<file path="src/rtl/traffic_pkg.sv">
// ---------------------------------------------------------------------------
// traffic_pkg
// Shared definitions for the four-approach phase scheduler:
//   - lamp codes driven on the 3-bit lamp buses
//   - approach indices (bit order of req / preempt / grant)
//   - phase state enum
//   - round-robin and priority selection helpers
// ---------------------------------------------------------------------------
package traffic_pkg;

    localparam logic [2:0] LIGHT_RED    = 3'b100;
    localparam logic [2:0] LIGHT_GREEN  = 3'b010;
    localparam logic [2:0] LIGHT_YELLOW = 3'b001;

    localparam logic [1:0] S = 2'd0;
    localparam logic [1:0] E = 2'd1;
    localparam logic [1:0] N = 2'd2;
    localparam logic [1:0] W = 2'd3;

    typedef enum logic [1:0] {
        PH_IDLE   = 2'd0,
        PH_GREEN  = 2'd1,
        PH_YELLOW = 2'd2,
        PH_ALLRED = 2'd3
    } phase_state_e;

    // First requesting approach in the order k+1, k+2, k+3, k (mod 4).
    // Returns k when nothing is requesting; callers gate on |r.
    function automatic logic [1:0] rr_next(input logic [3:0] r, input logic [1:0] k);
        logic [1:0] sel;
        logic [1:0] j;
        logic       found;
        sel   = k;
        found = 1'b0;
        for (int unsigned i = 1; i <= 4; i++) begin
            j = k + 2'(i);
            if (!found && r[j]) begin
                sel   = j;
                found = 1'b1;
            end
        end
        return sel;
    endfunction

    // Lowest-index set bit; returns 0 when the vector is empty.
    function automatic logic [1:0] lowest_set(input logic [3:0] v);
        logic [1:0] sel;
        logic       found;
        sel   = '0;
        found = 1'b0;
        for (int unsigned i = 0; i < 4; i++) begin
            if (!found && v[i]) begin
                sel   = 2'(i);
                found = 1'b1;
            end
        end
        return sel;
    endfunction

endpackage

</file>
<file path="src/rtl/traffic_tick_prescaler.sv">
// ---------------------------------------------------------------------------
// traffic_tick_prescaler
// Free-running divider producing a single-cycle tick every TICK_DIV cycles.
// Counter runs 0..TICK_DIV-1; tick is high while it equals TICK_DIV-1.
// With TICK_DIV=1 tick is permanently high.
// Ports:
//   clk   in   clock
//   rst   in   synchronous active-high reset (counter -> 0)
//   tick  out  timer tick pulse
// ---------------------------------------------------------------------------
module traffic_tick_prescaler #(
    parameter int unsigned TICK_DIV = 10
) (
    input  logic clk,
    input  logic rst,
    output logic tick
);

    localparam int unsigned CW = (TICK_DIV > 1) ? $clog2(TICK_DIV) : 1;
    localparam logic [CW-1:0] LAST = CW'(TICK_DIV - 1);

    logic [CW-1:0] cnt_q;
    logic [CW-1:0] cnt_d;

    always_comb begin
        tick  = (cnt_q == LAST);
        cnt_d = tick ? '0 : cnt_q + CW'(1);
    end

    always_ff @(posedge clk) begin
        if (rst) begin
            cnt_q <= '0;
        end else begin
            cnt_q <= cnt_d;
        end
    end

endmodule

</file>
<file path="src/rtl/traffic_phase_scheduler.sv">
// ---------------------------------------------------------------------------
// traffic_phase_scheduler
// Demand-actuated round-robin phase scheduler for a four-approach
// intersection (S, E, N, W). One approach at a time is green; approaches
// without demand are skipped; min/max green, fixed yellow and all-red
// clearance are enforced; green rests on the current approach while no
// other approach is requesting.
//
// Optional feature macro: TRAFFIC_PREEMPT_EN
//   When defined, a 4-bit preempt input forces the current green to yellow
//   and grants the lowest-index preempting approach next.
//
// Ports:
//   clk                     in   clock
//   rst                     in   synchronous active-high reset
//   req[3:0]                in   level demand, bit0=S 1=E 2=N 3=W
//   preempt[3:0]            in   emergency preemption (TRAFFIC_PREEMPT_EN only)
//   light_S/E/N/W[2:0]      out  lamp code 100 red / 010 green / 001 yellow
//   grant[3:0]              out  one-hot approach in green or yellow
//   phase_idx[1:0]          out  last granted approach (round-robin pointer)
// All outputs decode registered state only.
// ---------------------------------------------------------------------------
module traffic_phase_scheduler #(
    parameter int unsigned TICK_DIV  = 10,
    parameter int unsigned GREEN_MIN = 5,
    parameter int unsigned GREEN_MAX = 15,
    parameter int unsigned YELLOW    = 4,
    parameter int unsigned ALLRED    = 1,
    parameter int unsigned TW        = 8
) (
    input  logic       clk,
    input  logic       rst,
    input  logic [3:0] req,
`ifdef TRAFFIC_PREEMPT_EN
    input  logic [3:0] preempt,
`endif
    output logic [2:0] light_S,
    output logic [2:0] light_E,
    output logic [2:0] light_N,
    output logic [2:0] light_W,
    output logic [3:0] grant,
    output logic [1:0] phase_idx
);

    import traffic_pkg::*;

    localparam logic [TW:0] G_MIN_T  = (TW + 1)'(GREEN_MIN);
    localparam logic [TW:0] G_MAX_T  = (TW + 1)'(GREEN_MAX);
    localparam logic [TW:0] YEL_T    = (TW + 1)'(YELLOW);
    localparam logic [TW:0] ALLRED_T = (TW + 1)'(ALLRED);

    phase_state_e  state_q, state_d;
    logic [1:0]    cur_q, cur_d;
    logic [1:0]    idx_q, idx_d;
    logic [TW-1:0] timer_q, timer_d;

    logic          tick;
    logic [TW:0]   e_next;
    logic [TW-1:0] timer_inc;
    logic          others_req;
    logic          go_green;
    logic [1:0]    green_sel;
    logic          pre_any;
    logic [1:0]    pre_tgt;
    logic [2:0]    lamp_code;

    traffic_tick_prescaler #(
        .TICK_DIV (TICK_DIV)
    ) u_prescaler (
        .clk  (clk),
        .rst  (rst),
        .tick (tick)
    );

    always_comb begin
`ifdef TRAFFIC_PREEMPT_EN
        pre_any = |preempt;
        pre_tgt = lowest_set(preempt);
`else
        pre_any = 1'b0;
        pre_tgt = '0;
`endif
    end

    // State register
    always_ff @(posedge clk) begin
        if (rst) begin
            state_q <= PH_IDLE;
            cur_q   <= W;
            idx_q   <= W;
            timer_q <= '0;
        end else begin
            state_q <= state_d;
            cur_q   <= cur_d;
            idx_q   <= idx_d;
            timer_q <= timer_d;
        end
    end

    // Next-state logic. Exit tests use e+1 so that a state lasts exactly its
    // programmed number of ticks; the timer saturates while resting on green.
    always_comb begin
        state_d    = state_q;
        cur_d      = cur_q;
        idx_d      = idx_q;
        timer_d    = timer_q;
        go_green   = 1'b0;
        green_sel  = cur_q;
        e_next     = {1'b0, timer_q} + (TW + 1)'(1);
        timer_inc  = (&timer_q) ? timer_q : timer_q + TW'(1);
        others_req = |(req & ~(4'b0001 << cur_q));

        unique case (state_q)
            PH_IDLE: begin
                if (pre_any) begin
                    go_green  = 1'b1;
                    green_sel = pre_tgt;
                end else if (|req) begin
                    go_green  = 1'b1;
                    green_sel = rr_next(req, idx_q);
                end
            end

            PH_GREEN: begin
                if (pre_any && (pre_tgt != cur_q)) begin
                    state_d = PH_YELLOW;
                    timer_d = '0;
                end else if (pre_any) begin
                    // Preempted approach holds green while its preempt stays set.
                    if (tick) begin
                        timer_d = timer_inc;
                    end
                end else if (tick) begin
                    if ((e_next >= G_MIN_T) &&
                        (!req[cur_q] || (others_req && (e_next >= G_MAX_T)))) begin
                        state_d = PH_YELLOW;
                        timer_d = '0;
                    end else begin
                        timer_d = timer_inc;
                    end
                end
            end

            PH_YELLOW: begin
                if (tick) begin
                    if (e_next == YEL_T) begin
                        state_d = PH_ALLRED;
                        timer_d = '0;
                    end else begin
                        timer_d = timer_inc;
                    end
                end
            end

            PH_ALLRED: begin
                if (tick) begin
                    if (e_next == ALLRED_T) begin
                        timer_d = '0;
                        if (pre_any) begin
                            go_green  = 1'b1;
                            green_sel = pre_tgt;
                        end else if (|req) begin
                            go_green  = 1'b1;
                            green_sel = rr_next(req, cur_q);
                        end else begin
                            state_d = PH_IDLE;
                        end
                    end else begin
                        timer_d = timer_inc;
                    end
                end
            end

            default: begin
                state_d = PH_IDLE;
                timer_d = '0;
            end
        endcase

        if (go_green) begin
            state_d = PH_GREEN;
            cur_d   = green_sel;
            idx_d   = green_sel;
            timer_d = '0;
        end
    end

    // Output decode from registered state
    always_comb begin
        lamp_code = (state_q == PH_GREEN) ? LIGHT_GREEN : LIGHT_YELLOW;
        if ((state_q == PH_GREEN) || (state_q == PH_YELLOW)) begin
            grant = 4'b0001 << cur_q;
        end else begin
            grant = '0;
        end
        light_S   = grant[S] ? lamp_code : LIGHT_RED;
        light_E   = grant[E] ? lamp_code : LIGHT_RED;
        light_N   = grant[N] ? lamp_code : LIGHT_RED;
        light_W   = grant[W] ? lamp_code : LIGHT_RED;
        phase_idx = idx_q;
    end

endmodule

</file>
<file path="config.mk">
export PLATFORM = ihp-sg13g2
export DESIGN_NAME = traffic_phase_scheduler
export DESIGN_NICKNAME = d
export VERILOG_FILES = /design/src/rtl/traffic_pkg.sv /design/src/rtl/traffic_tick_prescaler.sv /design/src/rtl/traffic_phase_scheduler.sv
export SDC_FILE = /design/constraint.sdc
export NUM_CORES = 1
export LEC_CHECK = 0
export ABC_CLOCK_PERIOD_IN_PS = 2700
export BUFFER_PORTS_ARGS = -buffer_cell sg13g2_buf_1
export CORE_MARGIN = 22
export CORE_UTILIZATION = 45
export DETAILED_ROUTE_END_ITERATION = 16
export HOLD_SLACK_MARGIN = 0.06
export PLACE_DENSITY = 0.66
export SLEW_MARGIN = 20
export SYNTH_ARGS = -nofsm -noshare
export SYNTH_HDL_FRONTEND = slang
export SYNTH_SLANG_ARGS = --single-unit
</file>
<file path="constraint.sdc">
create_clock -name clk -period 2.7 [get_ports clk]
set_input_delay 0.54 -clock clk [delete_from_list [all_inputs] [get_ports clk]]
set_output_delay 0.54 -clock clk [all_outputs]
set_load 0.02 [all_outputs]
</file>
<file path="ihp-sg13g2_excerpts/config.mk">
# Excerpt of ihp-sg13g2/config.mk
# The design's config.mk overrides what is set with ?=.
export DONT_USE_CELLS += \
sg13g2_lgcp_1 \
sg13g2_sighold \
sg13g2_slgcp_1 \
sg13g2_dfrbp_2
export IO_PLACER_V ?= Metal2
export IO_PLACER_H ?= Metal3
export CORE_MARGIN ?= 17.5
export PLACE_DENSITY ?= 0.65
export MIN_ROUTING_LAYER    ?= Metal2
export MAX_ROUTING_LAYER    ?= Metal5
</file>
<file path="ihp-sg13g2_excerpts/tech.lef">
# Excerpt of ihp-sg13g2/lef/sg13g2_tech.lef
LAYER Metal1
  TYPE ROUTING ;
  DIRECTION HORIZONTAL ;
  PITCH 0.42 ;
  WIDTH 0.16 ;
END Metal1
LAYER Metal2
  TYPE ROUTING ;
  DIRECTION VERTICAL ;
  PITCH 0.48 ;
  WIDTH 0.20 ;
END Metal2
LAYER Metal3
  TYPE ROUTING ;
  DIRECTION HORIZONTAL ;
  PITCH 0.42 ;
  WIDTH 0.20 ;
END Metal3
LAYER Metal4
  TYPE ROUTING ;
  DIRECTION VERTICAL ;
  PITCH 0.48 ;
  WIDTH 0.20 ;
END Metal4
LAYER Metal5
  TYPE ROUTING ;
  DIRECTION HORIZONTAL ;
  PITCH 0.42 ;
  WIDTH 0.20 ;
END Metal5
# Excerpt of ihp-sg13g2/lef/sg13g2_stdcell.lef
SITE CoreSite
  CLASS CORE ;
  SIZE 0.48 BY 3.78 ;
END CoreSite
</file>
<file path="ihp-sg13g2_excerpts/setRC.tcl">
# Excerpt of ihp-sg13g2/setRC.tcl
# kohm/um and pF/um, for estimates until the routed wires are extracted.
set_layer_rc -layer Metal2 -resistance 2.53519E-03 -capacitance 1.69121E-04
set_layer_rc -layer Metal3 -resistance 1.54329E-03 -capacitance 1.82832E-04
set_layer_rc -layer Metal4 -resistance 6.31424E-04 -capacitance 1.66454E-04
set_layer_rc -layer Metal5 -resistance 6.84051E-04 -capacitance 8.57431E-05
set_wire_rc -signal -resistance 2.07259E-03 -capacitance 1.73072E-04
set_wire_rc -clock -resistance 2.48603E-03 -capacitance 1.44812E-04
</file>
<file path="ihp-sg13g2_excerpts/cells.lib">
/* Excerpt of the cell library that the flow read, with its values unchanged. Cells: for some kinds
   of gate, the type with the most instances after synthesis of the first run. Some cells of the
   worst setup path after layout of the first run are included. Some of that path's arcs have their
   delay table, with only the index points near the path's slews and loads. Other cells, attributes
   and tables are omitted. */
/* ihp-sg13g2/lib/sg13g2_stdcell_typ_1p20V_25C.lib */
library (sg13g2_stdcell_typ_1p20V_25C) {
  delay_model : table_lookup;
  capacitive_load_unit (1,pf);
  leakage_power_unit : "1pW";
  time_unit : "1ns";
  voltage_unit : "1V";
  nom_temperature : 25;
  nom_voltage : 1.2;
  operating_conditions (sg13g2_stdcell_typ_1p20V_25C) {
    process : 1;
    temperature : 25;
    voltage : 1.2;
  }
  lu_table_template (TIMING_DELAY_7x7ds1) {
    variable_1 : input_net_transition;
    variable_2 : total_output_net_capacitance;
  }
  cell (sg13g2_a21oi_1) {
    area : 9.072;
    cell_leakage_power : 114.477;
    pin (Y) {
      direction : "output";
      function : "!((A1*A2)+B1)";
      timing () {
        related_pin : "A2";
        timing_sense : negative_unate;
        timing_type : combinational;
        cell_rise (TIMING_DELAY_7x7ds1) {
          index_1 ("0.0966, 0.174");
          index_2 ("0.001, 0.0234, 0.039");
          values ( \
            "0.0831245, 0.219637, 0.310125", \
            "0.100136, 0.247476, 0.338835" \
          );
        }
      }
    }
    pin (A1) {
      direction : "input";
      capacitance : 0.00301392;
    }
    pin (A2) {
      direction : "input";
      capacitance : 0.00304949;
    }
    pin (B1) {
      direction : "input";
      capacitance : 0.00287829;
    }
  }
  cell (sg13g2_buf_1) {
    area : 7.2576;
    pin (X) {
      direction : "output";
      function : "A";
      timing () {
        related_pin : "A";
        timing_sense : positive_unate;
        timing_type : combinational;
        cell_fall (TIMING_DELAY_7x7ds1) {
          index_1 ("0.0186, 0.0966, 0.174");
          index_2 ("0.001, 0.0234, 0.039");
          values ( \
            "0.0526983, 0.107891, 0.142774", \
            "0.0854813, 0.142136, 0.177085", \
            "0.105421, 0.163464, 0.198522" \
          );
        }
      }
    }
    pin (A) {
      direction : "input";
      capacitance : 0.00226339;
    }
  }
  cell (sg13g2_dfrbpq_1) {
    area : 48.9888;
    cell_leakage_power : 510.516;
    pin (Q) {
      direction : "output";
      function : "IQ";
      timing () {
        related_pin : "CLK";
        timing_sense : non_unate;
        timing_type : rising_edge;
        cell_fall (TIMING_DELAY_7x7ds1) {
          index_1 ("0.0186, 0.0966, 0.174");
          index_2 ("0.001, 0.0234, 0.039");
          values ( \
            "0.154285, 0.209118, 0.243731", \
            "0.191894, 0.246853, 0.281603", \
            "0.217177, 0.272107, 0.306819" \
          );
        }
      }
    }
    pin (CLK) {
      direction : "input";
      capacitance : 0.00276968;
    }
    pin (D) {
      direction : "input";
      capacitance : 0.00141962;
    }
    pin (RESET_B) {
      direction : "input";
      capacitance : 0.00508666;
    }
    ff (IQ,IQN) {
      clear : "RESET_B'";
      clocked_on : "CLK";
      next_state : "D";
    }
  }
  cell (sg13g2_inv_1) {
    area : 5.4432;
    pin (Y) {
      direction : "output";
      function : "!(A)";
      timing () {
        related_pin : "A";
        timing_sense : negative_unate;
        timing_type : combinational;
        cell_fall (TIMING_DELAY_7x7ds1) {
          index_1 ("0.0186, 0.0966, 0.174, 0.3294");
          index_2 ("0.001, 0.0234");
          values ( \
            "0.0198838, 0.0721482", \
            "0.0396842, 0.11785", \
            "0.0504068, 0.151895", \
            "0.0639681, 0.20284" \
          );
        }
      }
    }
    pin (A) {
      direction : "input";
      capacitance : 0.00286745;
    }
  }
  cell (sg13g2_nand2_1) {
    area : 7.2576;
    cell_leakage_power : 81.2456;
    pin (Y) {
      direction : "output";
      function : "!(A*B)";
      timing () {
        related_pin : "B";
        timing_sense : negative_unate;
        timing_type : combinational;
        cell_fall (TIMING_DELAY_7x7ds1) {
          index_1 ("0.0966, 0.174");
          index_2 ("0.001, 0.0234");
          values ( \
            "0.0596944, 0.16506", \
            "0.0739712, 0.196359" \
          );
        }
      }
    }
    pin (A) {
      direction : "input";
      capacitance : 0.00288593;
    }
    pin (B) {
      direction : "input";
      capacitance : 0.00297812;
    }
  }
  cell (sg13g2_nor2_1) {
    area : 7.2576;
    cell_leakage_power : 82.9235;
    pin (Y) {
      direction : "output";
      function : "!(A+B)";
    }
    pin (A) {
      direction : "input";
      capacitance : 0.00304068;
    }
    pin (B) {
      direction : "input";
      capacitance : 0.00291906;
    }
  }
  cell (sg13g2_o21ai_1) {
    area : 9.072;
    cell_leakage_power : 126.64;
    pin (Y) {
      direction : "output";
      function : "!((A1+A2)*B1)";
    }
    pin (A1) {
      direction : "input";
      capacitance : 0.00337155;
    }
    pin (A2) {
      direction : "input";
      capacitance : 0.0033406;
    }
    pin (B1) {
      direction : "input";
      capacitance : 0.00320963;
    }
  }
}
</file>
Word-level counts from Yosys, hierarchy flattened
Cells that the tools add are included.
W data, S select, Z words.
Storage, ports and cells
  register bits: 16
  output and inout bits: 18
  word-level logic and storage cells: 143
Cells by class
  add/sub/neg operators: 6
  order comparisons: 6
  equal/unequal tests: 24
  shift-type cells: 1
  multiplexer cells: 69
  bitwise operators: 2
  reductions and logical operators: 30
Operators by type and width (number)
  $mux W8: 7
  $mux W2: 19
  $reduce_and A8 Y1: 4
  $mux W1: 30
  $pmux W8 S3: 1
  $ne A2 B2 Y1 const B: 11
  $ne A3 B3 Y1 const B: 7
  $lt A2 B3 Y1 const B: 4
  $mux W3: 4
  $add A8 B1 Y9 const B: 1
  $eq A9 B1 Y1 const B: 1
  $eq A9 B3 Y1 const B: 1
  $ge A9 B3 Y1 const B: 1
  $ge A9 B4 Y1 const B: 1
  $add A8 B1 Y8 const B: 1
  $bmux W1 S2: 4
  $logic_and A1 B1 Y1: 8
  $reduce_or A4 Y1: 2
  $logic_not A1 Y1: 7
  $pmux W2 S3: 1
  $add A2 B2 Y2 const B: 2
  $add A4 B1 Y4 const B: 1
  $and A4 B4 Y4: 1
  $eq A2 B2 Y1 const B: 2
  other kinds (15): 17

Logic depth before layout (Yosys ltp)
Gate-level depths: netlist of the first run.
  depth in word-level cells: 29
  gate-level depth with buffers: 7

By module
From an unflattened synthesis of the first run, not the netlist that was laid out.
Unflattened totals
  cells, all modules: 160
  area, all modules: 2175.3 µm²
Modules (own cells, without submodules)
  traffic_phase_scheduler: times used 1, cells an instance 138, area an instance 1819.7 µm², seq. area each 587.9 µm²
  traffic_tick_prescaler: times used 1, cells an instance 22, area an instance 355.6 µm², seq. area each 196.0 µm²

Worst setup path before layout of the first run
No wires, ideal clock.
  path kind: register to output
  start: register phase_idx[0] (netlist name)
  end: output light_W[2]
  arrival time: 0.959 ns
  data required time: 2.160 ns
  setup slack: 1.201 ns
  cell stages (with the launch flop): 6
  path buffers: 2
  cells stage by stage: dfrbpq_1 -> buf_2 -> buf_1 -> nand2_1 -> a21oi_1 -> inv_1
RTL lines
  to (decl): RTL line traffic_phase_scheduler.sv:40  | output logic [2:0] light_W,

Worst setup path in the final report of the first run
  start: register state_q[1]
  end: output light_N[2]
On the way
  cells in the longest elaborated chain, start to end: 4
  elaborated cells on any way between the ends: 5
RTL lines
  from (decl): RTL line traffic_phase_scheduler.sv:52  | phase_state_e state_q, state_d;
  from (signal assigned): RTL line traffic_phase_scheduler.sv:93  | state_q <= state_d;
  $eq A2 B1 Y1 or $eq A2 B2 Y1 (tied branches): RTL line traffic_phase_scheduler.sv:191  | if ((state_q == PH_GREEN) || (state_q == PH_YELLOW)) begin
  $logic_or A1 B1 Y1 *: RTL line traffic_phase_scheduler.sv:191
  $mux W4 *: RTL line traffic_phase_scheduler.sv:191
  $mux W3 *: RTL line traffic_phase_scheduler.sv:198  | light_N = grant[N] ? lamp_code : LIGHT_RED;
  to (decl): RTL line traffic_phase_scheduler.sv:39  | output logic [2:0] light_N,
Every way passes the cells marked *; elsewhere a longest branch is shown, timed or not.

Use of the excerpt's cells after synthesis of the first run
Instances and area
  nor2_1: number 23, area 166.9 µm²
  nand2_1: number 18, area 130.6 µm²
  dfrbpq_1: number 16, area 783.8 µm²
  o21ai_1: number 14, area 127.0 µm²
  a21oi_1: number 12, area 108.9 µm²
  inv_1: number 12, area 65.3 µm²
  buf_1: number 5, area 36.3 µm²
  other types (25): number 81, area 950.6 µm²
  all cells: number 181, area 2369.4 µm²

Worst setup path after layout of the first run, arc by arc
With extracted wires. A load is pins plus wire; the timer also models wire resistance, so a delay can differ from the table's value at that load.
Start of the path
  path kind: register to output
  launch clock arrival: 0.1793 ns
Arc by arc
  dfrbpq_1: timing arc CLK -> Q, edge in and out rise -> fall, wire delay to the input 0.0000 ns, input slew 0.0343 ns, output load 0.0271 pF, cell delay 0.2246 ns
  inv_1: timing arc A -> Y, edge in and out fall -> rise, wire delay to the input 0.0004 ns, input slew 0.0887 ns, output load 0.0209 pF, cell delay 0.1135 ns
  nand2_1: timing arc B -> Y, edge in and out rise -> fall, wire delay to the input 0.0001 ns, input slew 0.1034 ns, output load 0.0084 pF, cell delay 0.0963 ns
  buf_1: timing arc A -> X, edge in and out fall -> fall, wire delay to the input 0.0001 ns, input slew 0.0759 ns, output load 0.0302 pF, cell delay 0.1480 ns
  a21oi_1: timing arc A2 -> Y, edge in and out fall -> rise, wire delay to the input 0.0005 ns, input slew 0.0996 ns, output load 0.0085 pF, cell delay 0.1295 ns
  inv_1: timing arc A -> Y, edge in and out rise -> fall, wire delay to the input 0.0001 ns, input slew 0.1066 ns, output load 0.0029 pF, cell delay 0.0480 ns
  buf_1: timing arc A -> X, edge in and out fall -> fall, wire delay to the input 0.0000 ns, input slew 0.0314 ns, output load 0.0230 pF, cell delay 0.1122 ns
End of the path
  arrival time: 1.0528 ns
  data required time: 2.1600 ns
  setup slack: 1.1072 ns

==> results.yml, run 1 <==
power:
  power_frac_comb_pct: 18.7
  powerDensity_nw_per_um2: 205
  p_sw_share_pct: 22.0
  seqPwrFrac_pct: 59.6
  p_leak_nw: 161
  vdd_ir_drop_max_uv: 948
  p_int_mw: 0.437
  clock_power_share_pct: 21.6
  p_sw_mw: 0.124
drt:
  routed-wl-metal3_um: 1720
  routed-wl-metal4_um: 152
  viasPerCell: 5.85
  wl_metal2_um: 2710
  wirelength_um: 4580
  drt_iter0_drc: 48
  drtAntennaViolNets: 0
  routedWlPerCell_um: 20.0
  drc: 0
  first_pass_iters: 4
  routed.top_layer: "Metal4"
  vias: 1340
clock_tree:
  insertion_delay_ps: 180
  h-tree-depth: 2
  cts_sinks: 16
  cts_tree: "done"
  clk_pin_slew_ps: 30
  clockBufferDepth: 2
  ctsResizeCount: 0
  root_buffer: "buf_4"
  cts_buffers: 5
  postCtsSetupBuffers: 0
  cts_hold_buf: 0
grt:
  grt_usage_pct: 4.69
  grt_pass1_wl_um: 7250
  grt.overflow.total: 0
  grt_pass1_vias: 1245
  grt_max_degree: 9
  antenna_found_initial: 0
setup_path:
  slowest_stage: "dfrbpq_1"
  worstPathCellList: "inv_1, nand2_1, buf_1, a21oi_1, inv_1, buf_1"
  r2r_start: "phase_idx[0]"
  worstSetupPathType: "flop to output port"
  worst-endpoint-arrival_ps: 1050
  crit_path_end_kind: "output port"
  worst_r2r_endpoint: "timer_q[1]"
  start_kind: "flop"
  path_max_fanout: 8
  crit_required_ps: 2160
  crit_path_max_incr_delay_ps: 220
  critPathBufInv: 4
  r2r_cells: 6
  crit_family: "buffers and inverters"
  ff2ff_setup_slack_ps: 1300
timing:
  drv_fanout: 0
  setup_viol: 0
  fin_crit_ps: 1590
  rsz0062_at_grt: "false"
  min_period_over_period_pct: 59.0
  drv_slew: 0
  tns_ps: 0
  layout_setup_ws_ps: 1110
  fin_skew_ps: 3.08
  timing.fmax_mhz: 628
  worstMarginPinSlew_ps: 290
  slew_headroom_pct: 88.4
  hold_violations: 0
floorplan:
  ios: 24
  taps: 0
  coreArea_sq_um: 5210
  num_rows: 19
  initial_core_util_pct: 45.5
  fp.dieW_um: 117
  dieArea_sq_um: 13600
  die_h_um: 117
synth:
  syn_area_per_cell_sq_um: 13.1
  yosys_warnings: 1
  ys_ff_latch: 16
  synth_area_sq_um: 2370
  yosys.area.top_type: "dfrbpq_1"
  netlist_instances: 181
  ys_types: 32
  ys_seq_area_share_pct: 33.1
  synth_most_common_cell: "nor2_1"
  yosys-top-cells-area: "dfrbpq_1 (33%), nor2_1 (7.0%), nand2_1 (5.5%), o21ai_1 (5.4%), nor3_1 (5.0%)"
  synth_common_cells: "nor2_1 (23), nand2_1 (18), dfrbpq_1 (16), o21ai_1 (14), nor3_1 (13)"
  synth_top_area_share_pct: 33.1
  synth_ff_type: "dfrbpq_1"
finish:
  syn_to_final_growth_pct: 15.5
  insertedDiodeCount: 0
  drive_gt1_share_pct: 4.37
  nets: 237
  fillCellCount: 319
worst_hold_path:
  hold_class: "flop to flop"
  worstHoldStart: "timer_q[5]"
  min_path_cells: 2
  holdPathEnd: "timer_q[5]"
placement:
  globalplace.congestion: 0.472
  dp_slack_ps: 1040
  dpl.hpwl_um: 3700
  numPortBuffers: 23
job:
  maxCapViolCount: 0
run_status:
  status: "finished, final reports clean"
## registers in the layout, summed over array words and instances (netlist names)
name and flops:
phase_idx 2, state_q 2, timer_q 8, u_prescaler.cnt_q 4
## tightest hold or removal path, delay by kind of cell, from the launching register on
family	cells	cell delay [ps]
compound gates	1	40
flops	1	200
simple gates	1	40
## power by group through the flow
stage	Combinational (mW)	Sequential [mW]	Clock, mW
after CTS	0.106	0.334	0.127
after global placement	0.103	0.337	0
after global routing	0.115	0.335	0.137
final	0.105	0.334	0.121
after floorplan	0.0730	0.340	0
after detailed placement	0.105	0.338	0
## layer usage
| layer | GRT usage [%] | vias to the layer above |
|---|---|---|
| Metal5 | 0 | - |
| Metal4 | 0 | 0 |
| Metal3 | 6.64 | 31 |
| Metal2 | 13.0 | 576 |
| Metal1 | - | 733 |
## kinds of logic after synthesis
logic type | synth area share (%)
AO/OA/AOI/OAI | 14.0
XOR/XNOR | 1.84
buffers and inverters | 5.67
flip-flops | 33.1
multiplexers | 3.91
other | 0.306
AND/OR/NAND/NOR | 41.2
## worst max-delay path by stage
stage / depth (start not counted) / slack (ps) / endpoint / startpoint
after floorplan: 5 / 1200 / light_W[2] / phase_idx[0]
after global placement: 7 / 1100 / timer_q[1] / req[2]
after detailed placement: 7 / 1040 / timer_q[1] / req[2]
after CTS: 6 / 1110 / light_N[2] / state_q[1]
after global routing: 6 / 1010 / light_N[2] / state_q[1]
final: 6 / 1110 / light_N[2] / state_q[1]
## layout make-up
class / instances / area, sq um / share of cell area, %
Sequential cell: 16 / 784 / 28.6
Tie cell: 16 / 116 / 4.24
Timing Repair Buffer: 35 / 254 / 9.28
Multi-Input combinational cell: 145 / 1440 / 52.8
Inverter: 12 / 65.3 / 2.39
Clock buffer: 5 / 72.6 / 2.65
## placed cells by master, fill, tap and decap left out
cell / Yosys / routed
inv_1: 12 / 12
or2_1: 4 / 4
nor4_1: 3 / 3
nor2b_1: 3 / 3
buf_4: 0 / 5
nand2_1: 18 / 18
mux4_1: 1 / 1
tiehi: 1 / 16
and4_1: 4 / 4
or3_1: 1 / 1
mux2_1: 3 / 3
nand2b_1: 9 / 9
xnor2_1: 3 / 3
a22oi_1: 5 / 5
or4_1: 2 / 2
nand4_1: 4 / 4
nor2_1: 23 / 23
nand2b_2: 2 / 2
nand3b_1: 2 / 2
nor3_1: 13 / 13
and3_1: 2 / 2
nand3_1: 5 / 5
buf_1: 5 / 35
o21ai_1: 14 / 14
dfrbpq_1: 16 / 16
a21oi_1: 12 / 12
nor3_2: 1 / 1
and2_1: 6 / 6
a21o_1: 1 / 1
nor4_2: 2 / 2
a221oi_1: 2 / 2
## metrics by stage
step                std cells  utilization (%)  hold WS [ps]  instance area, sq um  power (mW)
finish                    229             52.6           320                  2740       0.561
global route              229             52.6           348                  2740       0.587
floorplan                 196                -           291                  2480       0.413
CTS                       229             52.6           324                  2740       0.567
detailed placement        224             51.2           316                  2660       0.443
global placement          224             51.2           313                  2660       0.440
(Power assumes the default switching activity.)
==> run 2: changes to the inputs <==
--- a/config.mk
+++ b/config.mk
@@ -5,7 +5,7 @@
 export SDC_FILE = /design/constraint.sdc
 export NUM_CORES = 1
 export LEC_CHECK = 0
-export ABC_CLOCK_PERIOD_IN_PS = 2700
+export ABC_CLOCK_PERIOD_IN_PS = 1500
 export BUFFER_PORTS_ARGS = -buffer_cell sg13g2_buf_1
 export CORE_MARGIN = 22
 export CORE_UTILIZATION = 45
==> constraint.sdc (replaced) <==
create_clock -name clk -period 1.5 [get_ports clk]
set_input_delay 0.3 -clock clk [delete_from_list [all_inputs] [get_ports clk]]
set_output_delay 0.3 -clock clk [all_outputs]
set_load 0.02 [all_outputs]
==> run 2 against run 1 <==
Against the previous run:
- register-to-register slack got worse by 1100 ps
- critical path depth did not move
- cell count rose by 0.44%
- sequential power rose by 83%
- sequential cell count did not move
- first-iteration DRC count rose by 56%
- non-clock buffer count rose by 1
- die area did not move
- worst setup slack got worse by 960 ps
- critical path type unchanged
- critical endpoint is now light_E[2]
==> results.yml, run 2 (synthesized netlist as in run 1, its figures left out) <==
run_status:
  status: "finished, final reports clean"
grt:
  grt_pass1_vias: 1257
  use_metal3_pct: 6.36
  grt_max_degree: 9
  grt.overflow.total: 0
  grt_usage_pct: 4.98
  gr-usage-metal2_pct: 14.6
  grt_pass1_wl_um: 7660
  busiest_layer: "Metal2"
  antenna_found_initial: 0
  use_metal4_pct: 0.140
timing:
  slew_headroom_pct: 88.9
  worstMarginPinSlew_ps: 278
  timing.fmax_mhz: 737
  tns_ps: 0
  fin_skew_ps: 0.492
  min_period_over_period_pct: 90.4
  rsz0062_at_grt: "false"
  fin_crit_ps: 1360
  hold_violations: 0
  drv_slew: 0
  setup_viol: 0
  drv_fanout: 0
setup_path:
  worst_r2r_endpoint: "phase_idx[1]"
  r2r_cells: 5
  worstSetupPathType: "flop to output port"
  worst-endpoint-arrival_ps: 1060
  worstPathCellList: "inv_1, nand2_1, buf_1, a21oi_1, inv_1, buf_1"
  startpoint: "state_q[1]"
  path_max_fanout: 8
  crit_required_ps: 1200
  r2r_start: "timer_q[6]"
  start_kind: "flop"
  crit_path_end_kind: "output port"
  slowest_stage: "dfrbpq_1"
  ff2ff_setup_slack_ps: 200
  crit_path_max_incr_delay_ps: 220
finish:
  syn_to_final_growth_pct: 15.8
  nets: 238
  post-route-cell-area_sq_um: 2740
  largest_reg_flops: 8
  register_area_sq_um: 784
  multiInputGateArea_sq_um: 1440
  insertedDiodeCount: 0
  largestRegisters: "timer_q: 8 flops, u_prescaler.cnt_q: 4 flops"
  regMostFlops: "timer_q"
  final_cell_mix: "buf_1 (36), nor2_1 (23), nand2_1 (18), dfrbpq_1 (16), tiehi (16)"
  final_util_pct: 52.7
  fillCellCount: 302
  final_cells: 230
  final_common_cell: "buf_1"
  drive_gt1_share_pct: 4.35
floorplan:
  ios: 24
  coreArea_sq_um: 5210
  initial_core_util_pct: 45.5
  taps: 0
  dieArea_sq_um: 13600
  fp.dieW_um: 117
  num_rows: 19
  die_h_um: 117
placement:
  globalplace.congestion: 0.482
  dpl.hpwl_um: 4010
  numPortBuffers: 23
  dp.cells: 225
  placed_cell_area_sq_um: 2670
job:
  maxCapViolCount: 0
clock_tree:
  cts_sinks: 16
  postCtsSetupBuffers: 0
  insertion_delay_ps: 180
  cts_buffers: 5
  clockBufferDepth: 2
  cts_tree: "done"
  h-tree-depth: 2
  clk_pin_slew_ps: 30
  ctsResizeCount: 0
  cts_hold_buf: 0
  root_buffer: "buf_4"
drt:
  wirelength_um: 4790
  viasPerCell: 6.05
  routedWlPerCell_um: 20.8
  routed-wl-metal3_um: 1760
  routed-wl-metal4_um: 232
  vias: 1391
  drc: 0
  wl_metal2_um: 2800
  drt_iter0_drc: 75
  drtAntennaViolNets: 0
  first_pass_iters: 4
power:
  p_int_mw: 0.787
  seqPwrFrac_pct: 60.8
  finalPower_mw: 1.01
  clock_power_share_pct: 21.4
  power_frac_comb_pct: 17.8
  p_leak_nw: 163
  p_sw_share_pct: 21.8
  p_sw_mw: 0.219
  vdd_ir_drop_max_uv: 1700
  powerDensity_nw_per_um2: 367
worst_hold_path:
  worstHoldStart: "timer_q[5]"
  min_path_cells: 2
  hold_class: "flop to flop"
  holdPathEnd: "timer_q[5]"
run 2: changes by cell type in the layout (fill, tap and decap cells not counted), sizes merged:
cell  before  now
buf       40   41
run 2: critical path, delay by kind of cell, from the launching register on:
kind / cells / cell delay (ps)
DFF: 1 / 220
and+or+nand+nor: 1 / 100
buffers and inverters: 4 / 420
AOI/OAI and AO/OA: 1 / 130
run 2: layout make-up:
| cell class | instances | share of cell area, % |
|---|---|---|
| multi-input cells | 145 | 52.6 |
| repair buffers | 36 | 9.52 |
| flip-flops and latches | 16 | 28.6 |
| tie cells | 16 | 4.23 |
| clock buffers | 5 | 2.65 |
| inverters | 12 | 2.38 |
run 2: worst max-delay path by stage:
stage,endpoint,cells past startpoint
floorplan,light_W[2],5
global placement,timer_q[1],6
detailed placement,timer_q[1],6
CTS,light_E[2],6
global route,light_E[2],6
finish,light_E[2],6
run 2: per-stage QoR:
step,hold slack [ps],worst slack [ps]
after floorplan,291,241
after global placement,323,236
after CTS,341,136
after global routing,364,42.1
after detailed placement,332,179
final,334,144
run 2: layer usage:
| layer | vias up | share of wire (%) |
|---|---|---|
| Metal4 | 0 | 4.8 |
| Metal2 | 604 | 59 |
| Metal3 | 49 | 37 |
| Metal1 | 738 | - |
| Metal5 | - | 0 |
run 2: power groups by stage:
stage	Combinational (mW)	Clock [mW]	Sequential, mW
finish	0.179	0.215	0.612
global route	0.198	0.241	0.614
CTS	0.181	0.222	0.612
detailed placement	0.180	0	0.618
global placement	0.175	0	0.616
floorplan	0.131	0	0.613
==> run 3: changes to the inputs <==
--- a/config.mk
+++ b/config.mk
@@ -5,6 +5,7 @@
 export SDC_FILE = /design/constraint.sdc
 export NUM_CORES = 1
 export LEC_CHECK = 0
+export ABC_AREA = 1
 export ABC_CLOCK_PERIOD_IN_PS = 1500
 export BUFFER_PORTS_ARGS = -buffer_cell sg13g2_buf_1
 export CORE_MARGIN = 22
==> run 3 against run 2 <==
Against the previous run:
- fmax is 2.6% lower
- critical endpoint is now state_q[1]
- worst setup slack worse by 36 ps
- combinational power grew to 3.3 times the previous value
- critical path type is now flop to flop
- hold slack lost 49 ps
- clock skew is 2.2 ps higher
- register-to-register slack got worse by 90 ps
- core utilization grew 4.2 points
- via count up 10%
==> results.yml, run 3 <==
synth:
  syn_area_per_cell_sq_um: 11.0
  ys_ff_latch: 16
  ys_seq_area_share_pct: 31.9
  synth_area_sq_um: 2450
  synth_top_area_share_pct: 31.9
  ys_types: 25
  yosys.area.top_type: "dfrbpq_1"
  yosys-top-cells-area: "dfrbpq_1 (32%), nand2_1 (13%), nor2_1 (11%), inv_1 (7.8%), a21oi_1 (7.8%)"
  synth_most_common_cell: "nand2_1"
  yosys_warnings: 1
  netlist_instances: 223
  synth_ff_type: "dfrbpq_1"
  synth_common_cells: "nand2_1 (45), nor2_1 (36), inv_1 (35), a21oi_1 (21), dfrbpq_1 (16)"
worst_hold_path:
  hold_class: "flop to flop"
finish:
  final_cell_mix: "buf_1 (44), nand2_1 (43), inv_1 (35), nor2_1 (35), a21oi_1 (21)"
  final_common_cell: "buf_1"
  insertedDiodeCount: 0
  nets: 296
  largestRegisters: "timer_q: 8 flops, u_prescaler.cnt_q: 4 flops"
  largest_reg_flops: 8
  regMostFlops: "timer_q"
  syn_to_final_growth_pct: 22.2
  register_area_sq_um: 791
  drive_gt1_share_pct: 9.38
  multiInputGateArea_sq_um: 1460
  fillCellCount: 323
setup_path:
  crit_path_max_incr_delay_ps: 190
  start_kind: "flop"
  worstPathCellList: "nand2_2, nor2_2, nand3_1, nand2_1, nand2_1, nor2_2, nand3_1, buf_1, a21oi_1, nand3_1, nand2_1, nor2_1"
  crit_required_ps: 1570
  worst-endpoint-arrival_ps: 1470
  worstSetupPathType: "flop to flop"
  crit_path_end_kind: "flop"
  path_max_fanout: 4
  slowest_stage: "dfrbpq_2"
power:
  p_leak_nw: 151
  vdd_ir_drop_max_uv: 6960
  powerDensity_nw_per_um2: 489
timing:
  tns_ps: 0
  fin_skew_ps: 2.69
  worstMarginPinSlew_ps: 326
  drv_fanout: 0
  hold_violations: 0
  min_period_over_period_pct: 92.8
  setup_viol: 0
  timing.fmax_mhz: 718
  hold_slack_ps: 285
  fin_crit_ps: 1390
  drv_slew: 0
  slew_headroom_pct: 87.0
  layout_setup_ws_ps: 108
drt:
  routedWlPerCell_um: 17.4
  first_pass_iters: 4
  routed-wl-metal3_um: 2460
  routed-wl-metal4_um: 111
  viasPerCell: 5.32
  vias: 1533
  wirelength_um: 5000
  drt_iter0_drc: 86
  routed.top_layer: "Metal4"
  drtAntennaViolNets: 0
  drc: 0
  wl_metal2_um: 2430
clock_tree:
  cts_sinks: 16
  root_buffer: "buf_4"
  cts_hold_buf: 0
  cts_buffers: 5
  insertion_delay_ps: 190
  h-tree-depth: 2
  clockBufferDepth: 2
  clk_pin_slew_ps: 40
  cts_tree: "done"
floorplan:
  die_h_um: 118
  ios: 24
  num_rows: 19
  fp.dieW_um: 118
  coreArea_sq_um: 5270
  dieArea_sq_um: 13900
  initial_core_util_pct: 46.5
  taps: 0
grt:
  grt_max_degree: 9
  grt_pass1_vias: 1453
  antenna_found_initial: 0
  grt_usage_pct: 5.14
  grt.overflow.total: 0
  grt_pass1_wl_um: 8060
run_status:
  status: "finished, final reports clean"
placement:
  globalplace.congestion: 0.585
  dpl.hpwl_um: 3980
  numPortBuffers: 23
  dp_slack_ps: 61.9
job:
  maxCapViolCount: 0
## run 3: changes by cell type after synthesis, sizes merged, moves of 5 or more
cell and change:
nor2 +19, nand3 +10, buf -5, inv +24, a21oi +9, nor3 -10, nand2b -6, nand2 +32
## run 3: final timing paths
check,start,to,slack [ps],cells past startpoint
min reg2reg,u_prescaler.cnt_q[0],u_prescaler.cnt_q[0],290,1
min,u_prescaler.cnt_q[0],u_prescaler.cnt_q[0],290,1
max reg2reg,timer_q[3],state_q[1],110,12
max,timer_q[3],state_q[1],110,12
## run 3: power breakdown
part	internal [mW]	switching, mW
registers	0.627	0.0199
clock network	0.122	0.101
logic	0.212	0.386
## run 3: timing repair
action                                  4_1_cts  5_1_grt
endpoints found under the setup margin        0       11
setup buffers                                 0        9
gates resized for setup                       0        9
## run 3: cell families (layout without fill, tap and decap cells)
logic type / count (synthesis) / after routing / synth area share (%)
AND/OR/NAND/NOR: 125 / 125 / 41.4
AO/OA/AOI/OAI: 40 / 40 / 15.9
buffers and inverters: 38 / 88 / 8.72
flip-flops: 16 / 16 / 31.9
XOR/XNOR: 3 / 3 / 1.77
other: 1 / 16 / 0.296
## run 3: cell type report
type | instances | area share [%]
clock buffers | 5 | 2.42
multi-input cells | 168 | 48.7
inverters | 36 | 6.59
repair buffers | 47 | 12.0
flip-flops and latches | 16 | 26.4
tie cells | 16 | 3.87
## run 3: stage by stage
stage / cells / util (%) / total power [mW] / area [sq um]
detailed placement: 274 / 53.7 / 1.23 / 2830
global route: 288 / 56.9 / 1.57 / 3000
finish: 288 / 56.9 / 1.47 / 3000
global placement: 274 / 53.7 / 1.23 / 2830
floorplan: 238 / - / 1.08 / 2560
CTS: 279 / 55.0 / 1.46 / 2900
## run 3: critical path, delay by kind of cell (launching register included)
kind,cells,cell delay [ps]
buffers and inverters,1,120
DFF,1,190
and+or+nand+nor,10,880
AOI/OAI and AO/OA,1,100
## run 3: routing by layer
layer   global-route usage [%]  up-vias
Metal5                       0        -
Metal4                       0        0
Metal3                    8.57       24
Metal2                    12.4      671
Metal1                       -      838
